This design was run with modified .lib files in place of the original ASAP7 PDK's. Gate delays, capacitances and power were changed (see the excerpt below), so these are not the results of the original ASAP7. The PDK's .lef, .gds and wire RC files are unchanged.

$ cat src/rtl/window_check_ctrl.sv
// rtl/window_check_ctrl.sv - session controller for the serial w-window checker
//
// Splits the serial w stream into back-to-back windows of WIN samples and pulses
// z when a window held exactly TARGET ones. A session runs NWIN windows, or with
// NWIN=0 it runs until abort.
//
// Optional feature macro: WINCHK_HITCNT_EN
//   defined   - hit_cnt counts z pulses of the current/last session, saturating
//   undefined - counter omitted, hit_cnt tied to 0
//
// Ports:
//   clk       in   single clock, rising edge
//   reset_n   in   asynchronous active-low reset
//   start     in   session request, sampled only in IDLE
//   w         in   serial data sample
//   abort     in   synchronous session cancel, sampled only in SAMPLE
//   busy      out  session in progress
//   z         out  one-cycle pulse, window hit
//   win_valid out  one-cycle pulse, window completed
//   done      out  one-cycle pulse, session completed normally
//   hit_cnt   out  [CW-1:0] hits in current/last session
module window_check_ctrl #(
  parameter int WIN    = 3,
  parameter int TARGET = 2,
  parameter int NWIN   = 4,
  parameter int CW     = 8
) (
  input  logic          clk,
  input  logic          reset_n,
  input  logic          start,
  input  logic          w,
  input  logic          abort,
  output logic          busy,
  output logic          z,
  output logic          win_valid,
  output logic          done,
  output logic [CW-1:0] hit_cnt
);

  // idx never exceeds WIN-1 and ones never exceeds WIN, so one width serves both
  localparam int OW = $clog2(WIN + 1);
  localparam logic [OW-1:0] LAST_IDX = OW'(WIN - 1);
  localparam logic [OW-1:0] TGT      = OW'(TARGET);
  localparam logic [15:0]   NWIN_L   = 16'(NWIN);

  typedef enum logic {IDLE, SAMPLE} state_t;

  state_t        state, state_d;
  logic [OW-1:0] idx, idx_d;
  logic [OW-1:0] ones, ones_d;
  logic [OW-1:0] ones_sum;
  logic [15:0]   wcnt, wcnt_d;
  logic [15:0]   wcnt_inc;
  logic          busy_d, z_d, wv_d, done_d;
  logic          hit;

  // ones_sum includes the sample captured on this edge, which matters on the
  // last sample of a window
  assign ones_sum = ones + OW'(w);
  assign wcnt_inc = wcnt + 16'd1;
  assign hit      = (ones_sum == TGT);

  always_ff @(posedge clk or negedge reset_n) begin
    if (!reset_n) begin
      state     <= IDLE;
      idx       <= '0;
      ones      <= '0;
      wcnt      <= '0;
      busy      <= 1'b0;
      z         <= 1'b0;
      win_valid <= 1'b0;
      done      <= 1'b0;
    end else begin
      state     <= state_d;
      idx       <= idx_d;
      ones      <= ones_d;
      wcnt      <= wcnt_d;
      busy      <= busy_d;
      z         <= z_d;
      win_valid <= wv_d;
      done      <= done_d;
    end
  end

  always_comb begin
    state_d = state;
    idx_d   = idx;
    ones_d  = ones;
    wcnt_d  = wcnt;
    busy_d  = busy;
    z_d     = 1'b0;
    wv_d    = 1'b0;
    done_d  = 1'b0;
    case (state)
      IDLE: begin
        if (start) begin
          state_d = SAMPLE;
          busy_d  = 1'b1;
          idx_d   = '0;
          ones_d  = '0;
          wcnt_d  = '0;
        end
      end
      SAMPLE: begin
        if (abort) begin
          // abort wins over the sample on this edge; partial window is dropped
          state_d = IDLE;
          busy_d  = 1'b0;
          idx_d   = '0;
          ones_d  = '0;
        end else if (idx == LAST_IDX) begin
          wv_d   = 1'b1;
          z_d    = hit;
          idx_d  = '0;
          ones_d = '0;
          wcnt_d = wcnt_inc;
          if ((NWIN != 0) && (wcnt_inc == NWIN_L)) begin
            state_d = IDLE;
            busy_d  = 1'b0;
            done_d  = 1'b1;
          end
        end else begin
          idx_d  = idx + OW'(1);
          ones_d = ones_sum;
        end
      end
      default: begin
        state_d = IDLE;
        busy_d  = 1'b0;
      end
    endcase
  end

`ifdef WINCHK_HITCNT_EN
  logic [CW-1:0] hit_q;
  logic          clr_hits;

  assign clr_hits = (state == IDLE) && start;

  always_ff @(posedge clk or negedge reset_n) begin
    if (!reset_n) begin
      hit_q <= '0;
    end else if (clr_hits) begin
      hit_q <= '0;
    end else if (z_d && (hit_q != '1)) begin
      hit_q <= hit_q + CW'(1);
    end
  end

  assign hit_cnt = hit_q;
`else
  assign hit_cnt = '0;
`endif

endmodule

$ cat config.mk
export PLATFORM = asap7
export DESIGN_NAME = window_check_ctrl
export DESIGN_NICKNAME = d
export VERILOG_FILES = /design/src/rtl/window_check_ctrl.sv
export SDC_FILE = /design/constraint.sdc
export NUM_CORES = 1
export LEC_CHECK = 0
export BC_NLDM_LIB_FILES = /design/modified/asap7sc7p5t_AO_RVT_FF_nldm_211120.lib /design/modified/asap7sc7p5t_INVBUF_RVT_FF_nldm_220122.lib /design/modified/asap7sc7p5t_OA_RVT_FF_nldm_211120.lib /design/modified/asap7sc7p5t_SIMPLE_RVT_FF_nldm_211120.lib /design/modified/asap7sc7p5t_SEQ_RVT_FF_nldm_220123.lib
export BUFFER_PORTS_ARGS = -buffer_cell BUFx2_ASAP7_75t_R
export CAP_MARGIN = 30
export CORE_MARGIN = 3
export CORE_UTILIZATION = 40
export CORNER = BC
export DETAILED_ROUTE_END_ITERATION = 12
export SYNTH_ARGS = -nofsm -noshare
export SYNTH_HDL_FRONTEND = slang
export SYNTH_SLANG_ARGS = --single-unit
$ cat constraint.sdc
# times in ps, capacitances in fF
create_clock -name clk -period 530 [get_ports clk]
set_clock_uncertainty 15 [all_clocks]
set_input_delay 106 -clock clk [delete_from_list [all_inputs] [get_ports clk]]
set_output_delay 106 -clock clk [all_outputs]
set_load 1 [all_outputs]
$ cat asap7_excerpts/config.mk
# Some lines of asap7/config.mk
# The design's config.mk overrides what is set with ?=.
export DONT_USE_CELLS          = *x1p*_ASAP7* *xp*_ASAP7*
export DONT_USE_CELLS          += SDF* ICG*
export IO_PLACER_H             ?= M4
export IO_PLACER_V             ?= M5
export PLACE_DENSITY ?= 0.60
export MIN_ROUTING_LAYER       ?= M2
export MIN_CLK_ROUTING_LAYER   ?= M4
export MAX_ROUTING_LAYER       ?= M7
$ cat asap7_excerpts/tech.lef
# Some lines of asap7/lef/asap7_tech_1x_201209.lef
LAYER M1
  TYPE ROUTING ;
  DIRECTION VERTICAL ;
  PITCH 0.036 ;
  WIDTH 0.018 ;
END M1
LAYER M2
  TYPE ROUTING ;
  DIRECTION HORIZONTAL ;
  WIDTH 0.018 ;
  PITCH 0.045 0.036 ;
END M2
LAYER M3
  TYPE ROUTING ;
  DIRECTION VERTICAL ;
  PITCH 0.036 ;
  WIDTH 0.018 ;
END M3
LAYER M4
  TYPE ROUTING ;
  DIRECTION HORIZONTAL ;
  PITCH 0.048 ;
  WIDTH 0.024 ;
END M4
LAYER M5
  TYPE ROUTING ;
  DIRECTION VERTICAL ;
  PITCH 0.048 ;
  WIDTH 0.024 ;
END M5
LAYER M6
  TYPE ROUTING ;
  DIRECTION HORIZONTAL ;
  PITCH 0.064 ;
  WIDTH 0.032 ;
END M6
LAYER M7
  TYPE ROUTING ;
  DIRECTION VERTICAL ;
  PITCH 0.064 ;
  WIDTH 0.032 ;
  TYPE ROUTING ;
  DIRECTION VERTICAL ;
END M7
# Some lines of asap7/lef/asap7sc7p5t_28_R_1x_220121a.lef
SITE asap7sc7p5t
  CLASS CORE ;
  SIZE 0.054 BY 0.270 ;
END asap7sc7p5t
$ cat asap7_excerpts/setRC.tcl
# Some lines of asap7/setRC.tcl
# kohm/um and fF/um, for estimates until the routed wires are extracted.
set_layer_rc -layer M2 -resistance 4.62311E-02 -capacitance 1.84542E-01
set_layer_rc -layer M3 -resistance 3.63251E-02 -capacitance 1.53955E-01
set_layer_rc -layer M4 -resistance 2.03083E-02 -capacitance 1.89434E-01
set_layer_rc -layer M5 -resistance 1.93005E-02 -capacitance 1.71593E-01
set_layer_rc -layer M6 -resistance 1.18619E-02 -capacitance 1.76146E-01
set_layer_rc -layer M7 -resistance 1.25311E-02 -capacitance 1.47030E-01
set_wire_rc -signal -resistance 3.23151E-02 -capacitance 1.73323E-01
set_wire_rc -clock -resistance 5.13971E-02 -capacitance 1.44549E-01
$ cat asap7_excerpts/modified/cells.lib
/* modified .lib (not the original values) */
/* An excerpt, not the whole library; the values are the modified ones that the flow read. Cells:
   for some kinds of gate, the type with the most total area after synthesis (run 1). It also covers
   part of the worst setup path after synthesis (run 1). Delay tables are given for some arcs of
   that path, cut to the rows and columns near its slews and loads. Further tables are examples,
   with their first few index points only. All files have the units and conditions of the first.
   Other cells, attributes and tables are omitted. */
/* /design/modified/asap7sc7p5t_AO_RVT_FF_nldm_211120.lib (modified) */
library (asap7sc7p5t_AO_RVT_FF_nldm_211120) {
  delay_model : table_lookup;
  capacitive_load_unit (1,ff);
  leakage_power_unit : "1pW";
  time_unit : "1ps";
  voltage_unit : "1V";
  input_threshold_pct_fall : 50;
  input_threshold_pct_rise : 50;
  nom_voltage : 0.77;
  output_threshold_pct_fall : 50;
  output_threshold_pct_rise : 50;
  slew_lower_threshold_pct_fall : 10;
  slew_lower_threshold_pct_rise : 10;
  slew_upper_threshold_pct_fall : 90;
  slew_upper_threshold_pct_rise : 90;
  lu_table_template (delay_template_7x7_x1) {
    variable_1 : input_net_transition;
    variable_2 : total_output_net_capacitance;
  }
  power_lut_template (power_template_7x7_x1) {
    variable_1 : input_transition_time;
    variable_2 : total_output_net_capacitance;
  }
  cell (AO21x1_ASAP7_75t_R) {
    area : 0.08748;
    leakage_power () {
      value : 77.0942;
    }
    pin (Y) {
      direction : output;
      function : "(A1 * A2) + (B)";
      timing () {
        related_pin : "A1";
        timing_sense : positive_unate;
        timing_type : combinational;
        cell_rise (delay_template_7x7_x1) {
          index_1 ("10, 20");
          index_2 ("0.72, 1.44");
          values ( \
            "10.2817, 12.0553", \
            "11.4133, 13.2193" \
          );
        }
      }
      internal_power () {
        related_pin : "B";
        when : "(!A1 * !A2)";
        rise_power (power_template_7x7_x1) {
          index_1 ("5, 10, 20");
          index_2 ("0.72, 1.44, 2.88");
          values ( \
            "0.198055, 0.207373, 0.215453", \
            "0.188545, 0.196212, 0.204576", \
            "0.182977, 0.189927, 0.19876" \
          );
        }
      }
    }
    pin (A1) {
      direction : input;
      capacitance : 0.551807;
    }
    pin (A2) {
      direction : input;
      capacitance : 0.564414;
    }
    pin (B) {
      direction : input;
      capacitance : 0.564672;
    }
  }
}
/* /design/modified/asap7sc7p5t_INVBUF_RVT_FF_nldm_220122.lib (modified) */
library (asap7sc7p5t_INVBUF_RVT_FF_nldm_211120) {
  lu_table_template (delay_template_7x7_x1) {
    variable_1 : input_net_transition;
    variable_2 : total_output_net_capacitance;
  }
  cell (BUFx2_ASAP7_75t_R) {
    area : 0.0729;
    leakage_power () {
      value : 99.1556;
    }
    pin (Y) {
      direction : output;
      function : "A";
      timing () {
        related_pin : "A";
        timing_sense : positive_unate;
        timing_type : combinational;
        cell_rise (delay_template_7x7_x1) {
          index_1 ("20, 40, 80");
          index_2 ("5.76, 11.52");
          values ( \
            "18.5598, 24.6882", \
            "21.5597, 27.7465", \
            "25.5203, 31.6614" \
          );
        }
        cell_fall (delay_template_7x7_x1) {
          index_1 ("5, 10");
          index_2 ("5.76, 11.52");
          values ( \
            "15.3426, 20.8268", \
            "16.6147, 22.0972" \
          );
        }
      }
    }
    pin (A) {
      direction : input;
      capacitance : 0.68091;
    }
  }
  cell (INVx1_ASAP7_75t_R) {
    area : 0.04374;
    leakage_power () {
      value : 25.4406;
    }
    pin (Y) {
      direction : output;
      function : "!A";
      timing () {
        related_pin : "A";
        timing_sense : negative_unate;
        timing_type : combinational;
        cell_rise (delay_template_7x7_x1) {
          index_1 ("5, 10, 20, 40");
          index_2 ("2.88, 5.76");
          values ( \
            "11.8137, 19.9787", \
            "13.5953, 21.8028", \
            "17.3602, 25.5721", \
            "23.156, 33.0573" \
          );
        }
      }
    }
    pin (A) {
      direction : input;
      capacitance : 0.738413;
    }
  }
}
/* /design/modified/asap7sc7p5t_OA_RVT_FF_nldm_211120.lib (modified) */
library (asap7sc7p5t_OA_RVT_FF_nldm_211120) {
  lu_table_template (delay_template_7x7_x1) {
    variable_1 : input_net_transition;
    variable_2 : total_output_net_capacitance;
  }
  power_lut_template (power_template_7x7_x1) {
    variable_1 : input_transition_time;
    variable_2 : total_output_net_capacitance;
  }
  cell (OA21x2_ASAP7_75t_R) {
    area : 0.10206;
    pin (Y) {
      direction : output;
      function : "(A1 * B) + (A2 * B)";
      timing () {
        related_pin : "A2";
        timing_sense : positive_unate;
        timing_type : combinational;
        cell_rise (delay_template_7x7_x1) {
          index_1 ("5, 10");
          index_2 ("1.44, 2.88");
          values ( \
            "10.3457, 12.0725", \
            "11.283, 13.0095" \
          );
        }
      }
    }
    pin (A1) {
      direction : input;
      capacitance : 0.612173;
    }
    pin (A2) {
      direction : input;
      capacitance : 0.642005;
    }
    pin (B) {
      direction : input;
      capacitance : 0.629958;
    }
  }
  cell (OAI21x1_ASAP7_75t_R) {
    area : 0.11664;
    leakage_power () {
      value : 63.1865;
    }
    pin (Y) {
      direction : output;
      function : "(!A1 * !A2) + (!B)";
      internal_power () {
        related_pin : "B";
        when : "(!A1 * A2)";
        rise_power (power_template_7x7_x1) {
          index_1 ("5, 10");
          index_2 ("0.72, 1.44");
          values ( \
            "0.443848, 0.45243", \
            "0.433566, 0.438744" \
          );
        }
      }
    }
    pin (A1) {
      direction : input;
      capacitance : 1.22682;
    }
    pin (A2) {
      direction : input;
      capacitance : 1.06813;
    }
    pin (B) {
      direction : input;
      capacitance : 1.3651;
    }
  }
}
/* /design/modified/asap7sc7p5t_SIMPLE_RVT_FF_nldm_211120.lib (modified) */
library (asap7sc7p5t_SIMPLE_RVT_FF_nldm_250407) {
  lu_table_template (delay_template_7x7) {
    variable_1 : input_net_transition;
    variable_2 : total_output_net_capacitance;
  }
  cell (AND3x1_ASAP7_75t_R) {
    area : 0.08748;
    cell_leakage_power : 50.2962;
    leakage_power () {
      value : 50.2962;
    }
    pin (Y) {
      direction : output;
      function : "(A * B * C)";
      timing () {
        related_pin : "A";
        timing_sense : positive_unate;
        timing_type : combinational;
        cell_rise (delay_template_7x7) {
          index_1 ("5, 10");
          index_2 ("0.72, 1.44");
          values ( \
            "13.3086, 15.4715", \
            "14.3695, 16.5205" \
          );
        }
      }
    }
    pin (A) {
      direction : input;
      capacitance : 0.810119;
    }
    pin (B) {
      direction : input;
      capacitance : 0.759434;
    }
    pin (C) {
      direction : input;
      capacitance : 0.800317;
    }
  }
  cell (NAND2x1_ASAP7_75t_R) {
    area : 0.08748;
    cell_leakage_power : 67.9112;
    leakage_power () {
      value : 67.9112;
    }
    pin (Y) {
      direction : output;
      function : "(!A) + (!B)";
      timing () {
        related_pin : "A";
        timing_sense : negative_unate;
        timing_type : combinational;
        cell_rise (delay_template_7x7) {
          index_1 ("5, 10");
          index_2 ("0.72, 1.44, 2.88");
          values ( \
            "7.28964, 9.17177, 12.8303", \
            "8.83034, 10.7237, 14.4072" \
          );
        }
      }
    }
    pin (A) {
      direction : input;
      capacitance : 1.33794;
    }
    pin (B) {
      direction : input;
      capacitance : 1.33988;
    }
  }
  cell (NOR2x1_ASAP7_75t_R) {
    area : 0.08748;
    cell_leakage_power : 49.5427;
    leakage_power () {
      value : 49.5427;
    }
    pin (Y) {
      direction : output;
      function : "(!A * !B)";
      timing () {
        related_pin : "A";
        timing_sense : negative_unate;
        timing_type : combinational;
        cell_rise (delay_template_7x7) {
          index_1 ("5, 10");
          index_2 ("0.72, 1.44, 2.88");
          values ( \
            "6.72714, 8.60009, 12.2633", \
            "7.93548, 9.86821, 13.5498" \
          );
        }
      }
    }
    pin (A) {
      direction : input;
      capacitance : 1.27464;
    }
    pin (B) {
      direction : input;
      capacitance : 1.2919;
    }
  }
  cell (OR2x2_ASAP7_75t_R) {
    area : 0.08748;
    pin (Y) {
      direction : output;
      function : "(A) + (B)";
      timing () {
        related_pin : "A";
        timing_sense : positive_unate;
        timing_type : combinational;
        cell_fall (delay_template_7x7) {
          index_1 ("5, 10");
          index_2 ("1.44, 2.88");
          values ( \
            "14.9582, 17.1696", \
            "16.0255, 18.2351" \
          );
        }
      }
    }
    pin (A) {
      direction : input;
      capacitance : 0.643013;
    }
    pin (B) {
      direction : input;
      capacitance : 0.640687;
    }
  }
  cell (OR3x1_ASAP7_75t_R) {
    area : 0.08748;
    cell_leakage_power : 104.842;
    leakage_power () {
      value : 104.842;
    }
    pin (Y) {
      direction : output;
      function : "(A) + (B) + (C)";
      timing () {
        related_pin : "C";
        timing_sense : positive_unate;
        timing_type : combinational;
        cell_fall (delay_template_7x7) {
          index_1 ("5, 10, 20");
          index_2 ("0.72, 1.44");
          values ( \
            "17.7733, 20.0837", \
            "18.5693, 20.8787", \
            "20.1017, 22.4006" \
          );
        }
      }
    }
    pin (A) {
      direction : input;
      capacitance : 0.732138;
    }
    pin (B) {
      direction : input;
      capacitance : 0.686769;
    }
    pin (C) {
      direction : input;
      capacitance : 0.72382;
    }
  }
  cell (TIEHIx1_ASAP7_75t_R) {
    area : 0.04374;
    cell_leakage_power : 0.864846;
    leakage_power () {
      value : 0.864846;
    }
    pin (H) {
      direction : output;
      function : "1";
    }
  }
  cell (XNOR2x2_ASAP7_75t_R) {
    area : 0.16038;
    cell_leakage_power : 180.607;
    leakage_power () {
      value : 180.607;
    }
    pin (Y) {
      direction : output;
      function : "(A * B) + (!A * !B)";
      timing () {
        related_pin : "A";
        timing_sense : non_unate;
        timing_type : combinational;
        cell_rise (delay_template_7x7) {
          index_1 ("5, 10, 20");
          index_2 ("1.44, 2.88, 5.76");
          values ( \
            "14.7221, 16.3319, 19.2222", \
            "15.5424, 17.1561, 20.0434", \
            "16.9782, 18.5898, 21.4846" \
          );
        }
      }
    }
    pin (A) {
      direction : input;
      capacitance : 1.27704;
    }
    pin (B) {
      direction : input;
      capacitance : 1.19692;
    }
  }
}
/* /design/modified/asap7sc7p5t_SEQ_RVT_FF_nldm_220123.lib (modified) */
library (asap7sc7p5t_SEQ_RVT_FF_nldm_220123) {
  lu_table_template (delay_template_7x7) {
    variable_1 : input_net_transition;
    variable_2 : total_output_net_capacitance;
  }
  power_lut_template (passive_power_template_7x1) {
    variable_1 : input_transition_time;
  }
  cell (DFFASRHQNx1_ASAP7_75t_R) {
    area : 0.37908;
    leakage_power () {
      value : 221.178;
    }
    pin (QN) {
      direction : output;
      function : "IQN";
      timing () {
        related_pin : "CLK";
        timing_sense : non_unate;
        timing_type : rising_edge;
        cell_rise (delay_template_7x7) {
          index_1 ("5, 10, 20");
          index_2 ("0.72, 1.44, 2.88");
          values ( \
            "36.205, 39.6663, 45.3793", \
            "37.6898, 41.161, 46.8767", \
            "40.3435, 43.815, 49.5303" \
          );
        }
      }
    }
    pin (CLK) {
      direction : input;
      capacitance : 0.649066;
      internal_power () {
        when : "(!D * !RESETN * !SETN * !QN)";
        rise_power (passive_power_template_7x1) {
          index_1 ("5, 10, 20");
          values ( \
            "0.391365, 0.385702, 0.380217" \
          );
        }
      }
    }
    pin (D) {
      direction : input;
      capacitance : 0.804223;
    }
    pin (RESETN) {
      direction : input;
      capacitance : 1.03575;
    }
    pin (SETN) {
      direction : input;
      capacitance : 1.50215;
    }
    ff (IQN,IQNN) {
      clear : "!SETN";
      clocked_on : "CLK";
      next_state : "!D";
      preset : "!RESETN";
    }
  }
}
# results with the modified .lib
---- The excerpt's cells in the synthesized netlist (run 1) ----
cells by type
  cell type         count  area of all instances (um^2)
  DFFASRHQNx1       25     9.477
  AO21x1            19     1.662
  OAI21x1           11     1.283
  BUFx2             14     1.021
  AND3x1            10     0.875
  INVx1             19     0.831
  OA21x2            8      0.816
  OR3x1             8      0.700
  OR2x2             7      0.612
  NAND2x1           6      0.525
  NOR2x1            6      0.525
  XNOR2x2           3      0.481
  TIEHIx1           1      0.044
  other types (18)  31     3.703
  all cells         168    22.555

---- Cell delays on the worst setup path before layout (run 1) ----
No wires, ideal clock.
start of the path
  path type ............................... input -> register
  arrival at the input port ............... 106.0 ps
arc by arc
  cell type  timing arc  edges       input transition (ps)  load capacitance (fF)  arc delay (ps)
  OR2x2      A->Y        fall->fall  0.0                    2.56                   15.6
  OR3x1      C->Y        fall->fall  9.8                    0.68                   18.4
  BUFx2      A->Y        fall->fall  7.8                    6.95                   17.2
  INVx1      A->Y        fall->rise  15.9                   4.41                   20.2
  BUFx2      A->Y        rise->rise  31.3                   6.12                   20.6
  AO21x1     A1->Y       rise->rise  17.0                   0.64                   10.9
  OA21x2     A2->Y       rise->rise  6.0                    0.80                   9.8
at the end point
  arrival time ............................ 218.7 ps
  data required time ...................... 500.7 ps
  setup slack ............................. 282.1 ps

# results with the modified .lib
==> results.py, run 1 <==
metrics = {
    "sta": {
        "rsz0062_at_grt": "no",
        "slew-limit-headroom_pct": 62.7,
        "fin_ws_ps": 231,
        "finalSetupViolCount": 0,
        "max_freq_ghz": 3.35,
        "fin_crit_sh_pct": 56.4,
        "finalMaxSlewViolations": 0,
        "final.min_clock_period_ps": 299,
        "finalHoldViolations": 0,
        "finalSetupTns_ps": 0,
        "worst-slew-pin-transition_ps": 119,
    },
    "synth": {
        "synth_warnings": 1,
        "synthCells": 168,
        "synth.avg_cell_area_um2": 0.134,
        "ys_seq_area_share_pct": 42.0,
        "yosysUniqueCellTypes": 31,
        "yosys_register_bits": 25,
        "synth_area_um2": 22.6,
    },
    "pwr": {
        "switching_share_pct": 30.1,
        "pwr-share-seq_pct": 37.7,
        "switchingPower_w": 0.0000588,
        "clkPwrFrac_pct": 40.8,
        "intPower_w": 0.000137,
        "power.density_mw_per_mm2": 7690,
        "comb_power_share_pct": 21.5,
        "irDropWorstVdd_v": 0.00312,
        "leakagePower_nw": 12.0,
    },
    "placement": {
        "port_buffers": 8,
        "dp.cells": 243,
        "dpl-instance-area_um2": 24.8,
        "hpwl_um": 327,
        "place_ws_ps": 198,
        "gp_congestion": 0.524,
    },
    "floorplanning": {
        "ios": 17,
        "initial_utilization_pct": 43.1,
        "dieArea_um2": 182,
        "die_w_um": 13.5,
        "die_y_um": 13.5,
        "rows": 26,
        "core_area_um2": 52.3,
    },
    "routing": {
        "ant_nets": 0,
        "drc": 0,
        "vias": 1533,
        "vias_per_cell": 6.21,
        "wl_um": 424,
        "wl_m4_um": 26,
        "topRoutingLayerUsed": "M5",
        "avgRoutedWirePerCell_um": 1.72,
        "drt-m2-wl_um": 164,
        "drt_pass1_iterations": 3,
        "drtIter0Drc": 40,
        "wl_m3_um": 222,
    },
    "clocking": {
        "cts-htree-levels": 1,
        "hold_buffers": 0,
        "clock_latency_ps": 32,
        "cts_tree": "built",
        "cts_sinks": 25,
        "cts_buffers": 3,
        "clk_pin_slew_worst_paths_ps": 31,
        "clockRootBuffer": "BUFx2",
        "post-cts-setup-buffer-count": 0,
        "ctsResizeCount": 0,
        "cts_buffer_depth": 2,
    },
    "layout": {
        "finalInstanceArea_um2": 25.4,
        "diodes": 0,
        "nNetsFinal": 201,
        "final_cell_mix": "25 x DFFASRHQNx1, 25 x TIEHIx1, 19 x INVx1, 19 x AO21x1",
        "drive_gt1_share_pct": 20.0,
        "fin_cells": 247,
        "area_growth_syn_to_layout_pct": 12.7,
    },
    "worst_setup_path": {
        "arrival_ps": 304,
        "critPathKind": "in2reg",
        "critPathLaunchType": "input port",
        "setup.worst_path.end_class": "flip-flop",
        "critPathMaxFanout": 18,
        "crit_required_ps": 535,
    },
    "global_routing": {
        "grt_pass1_wl_um": 684,
        "grt_pass1_vias": 1422,
        "grt_max_degree": 26,
        "grt_usage_pct": 2.86,
        "gr-total-overflow": 0,
    },
    "hold_path": {
        "hold_class": "reg2reg",
    },
    "outcome": {
        "status": "finished, final reports clean",
    },
    "job": {
        "max_cap_viol_count": 0,
    },
}
critical path: stages:
cell and delay [ps]:
BUFx2 11, OR2x2 18, OR3x1 59, INVx1 71, AND3x1 23, AO21x1 9
layout make-up:
class,count,area (um2)
fill,292,26.9
multi-input combinational,106,10.9
timing repair buffer,8,0.583
clock buffer,4,0.656
inverter,19,0.831
tap,52,1.52
tie,33,1.44
sequential,25,9.48
synthesized netlist by cell type:
cell         number  area [um2]
OR4x2             3       0.350
NAND3x1           1       0.160
OA211x2           2       0.233
AOI21x1           3       0.350
NOR2x1            6       0.525
OR3x4             1       0.131
AO21x1           19        1.66
TIELOx1           1      0.0437
XOR2x2            1       0.160
BUFx6f            1       0.146
AND3x1           10       0.875
BUFx3             1      0.0875
OAI21x1          11        1.28
AO22x1            1       0.131
DFFASRHQNx1      25        9.48
INVx1            19       0.831
TIEHIx1           1      0.0437
BUFx2            14        1.02
AOI211x1          1       0.175
NAND2x1           6       0.525
AND4x1            1       0.102
OAI22x1           1       0.146
OR5x1             4       0.467
XNOR2x2           3       0.481
AO32x1            1       0.117
OR2x2             7       0.612
OR3x1             8       0.700
NOR3x1            2       0.321
OR4x1             4       0.408
AND2x2            2       0.175
OA21x2            8       0.816
stage by stage:
stage / util, % / hold WS [ps] / power, W
after detailed placement: 47.3 / 27.5 / 0.000117
after global placement: 47.3 / 27.0 / 0.000117
final: 48.6 / 28.6 / 0.000195
after floorplan: - / 25.3 / 0.000114
after global routing: 48.6 / 29.9 / 0.000202
after CTS: 48.6 / 28.4 / 0.000197
per-layer routing:
| layer | GRT usage [%] | vias to the layer above |
|---|---|---|
| M1 | - | 591 |
| M2 | 6.25 | 863 |
| M3 | 6.00 | 62 |
| M4 | 0.765 | 17 |
| M5 | 0.732 | 0 |
| M6 | 0 | 0 |
| M7 | 0 | - |
worst paths after layout:
check | from | to | slack (ps) | depth (start not counted)
worst max-delay path | abort | wcnt[13] | 231 | 6
worst min-delay path | wcnt[12] | wcnt[12] | 29 | 1
worst max register to register | state | wcnt[12] | 239 | 5
worst min register to register | wcnt[12] | wcnt[12] | 29 | 1
max in group asynchronous | reset_n | wcnt[13] | 415 | 1
min in group asynchronous | reset_n | wcnt[11] | 63 | 1
power by group through the flow:
stage               Clock (W)  Combinational, W  Sequential (W)
finish              0.0000798         0.0000419       0.0000737
floorplan                   0         0.0000418       0.0000721
detailed placement          0         0.0000419       0.0000754
global placement            0         0.0000417       0.0000754
global route        0.0000832         0.0000442       0.0000744
CTS                 0.0000813         0.0000421       0.0000737
sequential cells by signal, indices dropped and copies added (netlist names):
name,flops
z,1
state,1
idx,2
busy,1
wcnt,16
ones,2
win_valid,1
done,1
cell families (layout without fill, tap and decap cells):
| family | Yosys count | in the layout | share of synthesized area, % |
|---|---|---|---|
| simple gates | 55 | 55 | 23.7 |
| buf+inv | 35 | 31 | 9.24 |
| xor+xnor | 4 | 4 | 2.84 |
| flops | 25 | 25 | 42.0 |
| other cells | 2 | 33 | 0.388 |
| compound gates | 47 | 47 | 21.8 |
Power figures use the tool's default switching activity.
==> run 2, diff against run 1 <==
- clock period: 530 -> 280 ps (I/O delays scaled with it)
# results with the modified .lib
==> run 2 against run 1 <==
Net effect:
- critical path depth is the same
- power grew 56%
- sequential power grew 83%
- via count grew 1.5%
- clock power is essentially flat
- combinational power grew 110%
- global-route usage grew 0.079 points
- worst setup slack lost 200 ps
- highest routed layer unchanged
==> results.py, run 2 (synthesis gave the netlist of run 1 again) <==
metrics = {
    "worst_setup_path": {
        "cp_cell_sequence": "OR4x1 -> OR4x2 -> NOR3x1 -> XNOR2x2 -> OR5x1 -> NOR2x1",
        "crit_path_top_delay_cell": "DFFASRHQNx1",
        "crit_required_ps": 286,
        "critPathKind": "reg2reg",
        "critPathLaunchType": "flip-flop",
        "critPathMaxFanout": 9,
        "setup.worst_path.end_class": "flip-flop",
        "crit_path_max_incr_delay_ps": 58,
        "arrival_ps": 255,
    },
    "routing": {
        "drc": 0,
        "wl_um": 428,
        "avgRoutedWirePerCell_um": 1.71,
        "drtIter0Drc": 38,
        "vias_per_cell": 6.20,
        "vias": 1556,
        "drt_pass1_iterations": 4,
        "ant_nets": 0,
    },
    "layout": {
        "diodes": 0,
        "final_cell_mix": "25 x DFFASRHQNx1, 25 x TIEHIx1, 19 x INVx1, 19 x AO21x1, 12 x BUFx2",
        "fin_cells": 251,
        "fillers": 284,
        "seqCellArea_um2": 9.48,
        "largestRegisters": "wcnt x16, idx x2, ones x2",
        "drive_gt1_share_pct": 21.6,
        "nNetsFinal": 205,
        "largest_register": "wcnt",
        "largest_reg_flops": 16,
        "area_growth_syn_to_layout_pct": 12.6,
        "multi_input_area_um2": 10.9,
    },
    "placement": {
        "port_buffers": 8,
        "hpwl_um": 325,
        "dp.cells": 247,
        "gp_congestion": 0.508,
    },
    "clocking": {
        "cts_buffer_depth": 2,
        "clockRootBuffer": "BUFx2",
        "hold_buffers": 0,
        "cts_tree": "built",
        "post-cts-setup-buffer-count": 0,
        "ctsResizeCount": 0,
        "cts_buffers": 3,
        "clk_pin_slew_worst_paths_ps": 29,
        "cts-htree-levels": 1,
        "clock_latency_ps": 31,
        "cts_sinks": 25,
    },
    "global_routing": {
        "gr-total-overflow": 0,
        "grt_max_degree": 26,
        "grt_pass1_vias": 1500,
        "grt_pass1_wl_um": 707,
        "grt_usage_pct": 2.94,
    },
    "pwr": {
        "leakagePower_nw": 12.2,
        "power.density_mw_per_mm2": 12000,
        "irDropWorstVdd_v": 0.00261,
    },
    "floorplanning": {
        "die_y_um": 13.5,
        "initial_utilization_pct": 43.1,
        "rows": 26,
        "die_w_um": 13.5,
        "core_area_um2": 52.3,
        "ios": 17,
        "dieArea_um2": 182,
    },
    "sta": {
        "slew-limit-headroom_pct": 71.7,
        "max_freq_ghz": 4.02,
        "finalSetupTns_ps": 0,
        "finalMaxSlewViolations": 0,
        "finalSetupViolCount": 0,
        "final.min_clock_period_ps": 249,
        "worst-slew-pin-transition_ps": 90.7,
        "rsz0062_at_grt": "no",
        "finalHoldViolations": 0,
        "fin_crit_sh_pct": 88.8,
    },
    "outcome": {
        "status": "finished, final reports clean",
    },
    "job": {
        "max_cap_viol_count": 0,
    },
    "hold_path": {
        "hold_class": "in2async",
    },
}
==> run 2: stage by stage <==
| stage | cell area, um2 | hold slack, ps | total power, W | setup slack, ps | utilization, % |
|---|---|---|---|---|---|
| after floorplan | 23.9 | 24.4 | 0.000216 | 47.5 | - |
| after global placement | 25.1 | 26.9 | 0.000227 | 37.5 | 48.0 |
| after detailed placement | 25.1 | 27.4 | 0.000228 | 35.0 | 48.0 |
| after CTS | 25.4 | 16.2 | 0.000306 | 32.6 | 48.6 |
| after global routing | 25.4 | 13.5 | 0.000317 | 23.2 | 48.6 |
| final | 25.4 | 14.5 | 0.000304 | 31.4 | 48.6 |
==> run 2: report_power, final <==
group	internal (W)	switching [W]
Clock	0.0000304	0.0000492
Sequential	0.000118	0.0000167
Combinational	0.0000466	0.0000430
==> run 2: cell type report <==
cell class,instances,share of cell area [%]
tie,33,5.68
sequential,25,37.3
multi-input combinational,106,42.9
tap,52,5.97
timing repair buffer,12,3.67
clock buffer,4,1.15
inverter,19,3.27
==> run 2: worst max-delay path, delay by kind of cell (launching register included) <==
family / cells / cell delay, ps
DFF: 1 / 58
and+or+nand+nor: 5 / 144
xor gates and xnor gates: 1 / 20
==> run 2: worst paths after layout <==
path	from	end	slack, ps	cells past startpoint
worst max-delay path	wcnt[2]	done	31	6
worst min-delay path	reset_n	wcnt[6]	15	1
worst max register to register	wcnt[2]	done	31	6
worst min register to register	wcnt[12]	wcnt[12]	28	1
max in group asynchronous	reset_n	wcnt[11]	214	1
min in group clk	start	state	18	2
==> run 2: routing by layer <==
metal / track usage [%] / up-vias / wire length (um)
M7: 0 / - / 0
M6: 0 / 0 / 0
M5: 0.976 / 0 / 19
M4: 0.830 / 16 / 29
M3: 6.15 / 73 / 219
M2: 6.21 / 868 / 159
M1: - / 599 / -
==> run 3, diff against run 2 <==
- CELL_PAD_IN_SITES_DETAIL_PLACEMENT: unset -> 1
- CELL_PAD_IN_SITES_GLOBAL_PLACEMENT: unset -> 1
- CORE_MARGIN: 3 -> unset
- PLACE_DENSITY_LB_ADDON: unset -> 0.1
# results with the modified .lib
==> run 3 against run 2 <==
Net effect:
- via count about the same
- design area is 0.57% higher
- worst hold slack worse by 0.72 ps
- non-clock buffer count increased by 1
- clock power increased by 1%
- cell count is 1.2% higher
- core utilization decreased by 1.5 points
- global-route usage rose by 3.4 points
- combinational power grew 2%
- critical path depth unchanged
- count of clock-buffer cells in the layout is the same
- sequential power barely moved
- highest routed layer unchanged
==> results.py, run 3 (synthesis gave the netlist of run 1 again) <==
metrics = {
    "worst_setup_path": {
        "critPathKind": "reg2reg",
        "worstReg2RegEnd": "done",
        "worstRegToRegCells": 6,
        "critPathMaxFanout": 6,
        "critPathLaunchType": "flip-flop",
        "crit_required_ps": 284,
        "reg2reg_setup_slack_ps": 38,
        "arrival_ps": 246,
        "setup.worst_path.end_class": "flip-flop",
        "reg2reg_from": "wcnt[8]",
    },
    "layout": {
        "largest_reg_flops": 16,
        "fin_cells": 254,
        "largestRegisters": "wcnt x16, idx x2, ones x2",
        "area_growth_syn_to_layout_pct": 13.3,
        "final_cell_mix": "25 x DFFASRHQNx1, 25 x TIEHIx1, 19 x INVx1, 19 x AO21x1, 12 x BUFx2",
        "largest_register": "wcnt",
        "drive_gt1_share_pct": 22.0,
        "diodes": 0,
        "nNetsFinal": 206,
    },
    "floorplanning": {
        "initial_utilization_pct": 41.5,
        "die_y_um": 9.51,
        "rows": 27,
        "ios": 17,
        "die_w_um": 9.51,
        "core_area_um2": 54.3,
        "dieArea_um2": 90.4,
    },
    "placement": {
        "dp.cells": 250,
        "hpwl_um": 325,
        "port_buffers": 8,
        "gp_congestion": 0.555,
    },
    "routing": {
        "vias": 1557,
        "topRoutingLayerUsed": "M5",
        "ant_nets": 0,
        "vias_per_cell": 6.13,
        "drtIter0Drc": 29,
        "wl_um": 439,
        "drc": 0,
        "wl_m4_um": 25,
        "drt_pass1_iterations": 2,
        "drt-m2-wl_um": 170,
        "wl_m3_um": 231,
        "avgRoutedWirePerCell_um": 1.73,
    },
    "sta": {
        "final.min_clock_period_ps": 242,
        "finalSetupTns_ps": 0,
        "finalHoldViolations": 0,
        "worst-slew-pin-transition_ps": 91.2,
        "finalMaxSlewViolations": 0,
        "finalSetupViolCount": 0,
        "max_freq_ghz": 4.14,
        "slew-limit-headroom_pct": 71.5,
        "rsz0062_at_grt": "no",
        "fin_crit_sh_pct": 86.3,
    },
    "clocking": {
        "hold_buffers": 0,
        "clockRootBuffer": "BUFx2",
        "post-cts-setup-buffer-count": 0,
        "cts_buffer_depth": 2,
        "cts_tree": "built",
        "ctsResizeCount": 0,
        "cts_buffers": 3,
        "clock_latency_ps": 31,
        "cts_sinks": 25,
        "cts-htree-levels": 1,
        "clk_pin_slew_worst_paths_ps": 30,
    },
    "global_routing": {
        "grt_usage_pct": 6.30,
        "gr-total-overflow": 0,
        "grt_pass1_wl_um": 715,
        "grt_max_degree": 26,
        "grt_pass1_vias": 1514,
    },
    "pwr": {
        "power.density_mw_per_mm2": 12000,
        "irDropWorstVdd_v": 0.00294,
        "leakagePower_nw": 12.3,
        "power_w": 0.000307,
    },
    "hold_path": {
        "hold_class": "in2async",
    },
    "outcome": {
        "status": "finished, final reports clean",
    },
    "job": {
        "max_cap_viol_count": 0,
    },
}
[run 3: area by class of cell]
type | count | area, um2
fillers | 376 | 28.8
well taps | 54 | 1.57
multi-input cells | 106 | 10.9
repair buffers | 13 | 1.02
clock buffers | 4 | 0.292
flip-flops and latches | 25 | 9.48
tie cells | 33 | 1.44
inverters | 19 | 0.831
[run 3: worst max-delay path by stage]
stage / startpoint / to / slack, ps / cells past startpoint
2_1_floorplan: wcnt[0] / done / 48 / 7
3_3_place_gp: wcnt[0] / done / 47 / 7
3_5_place_dp: wcnt[8] / done / 45 / 6
4_1_cts: wcnt[8] / done / 39 / 6
5_1_grt: wcnt[8] / done / 31 / 6
6_report: wcnt[8] / done / 38 / 6
[run 3: metrics by stage]
step	worst slack [ps]	hold slack (ps)	util, %	cell area (um2)
CTS	39.5	16.3	47.0	25.5
finish	38.5	13.8	47.0	25.5
global route	31.3	15.0	47.0	25.5
floorplan	47.5	24.4	-	23.9
global placement	47.4	26.9	46.5	25.3
detailed placement	44.8	30.1	46.5	25.3
[run 3: layer usage]
layer	global-route usage, %	vias to the layer above
M1	-	601
M5	1.78	0
M2	13.5	878
M7	0	-
M3	13.9	62
M4	1.24	16
M6	0	0
[run 3: where the power goes]
part | internal [W] | leakage, nW | switching (W) | total, W
clock network | 0.0000304 | 0.198 | 0.0000502 | 0.0000807
registers | 0.000118 | 2.99 | 0.0000161 | 0.000134
logic | 0.0000473 | 9.12 | 0.0000442 | 0.0000916
[run 3: critical path: stages (launching register included)]
cell         delay [ps]
DFFASRHQNx1          60
OR4x1                35
OR4x2                39
NOR3x1               17
XNOR2x2              20
OR5x1                33
NOR2x1                9
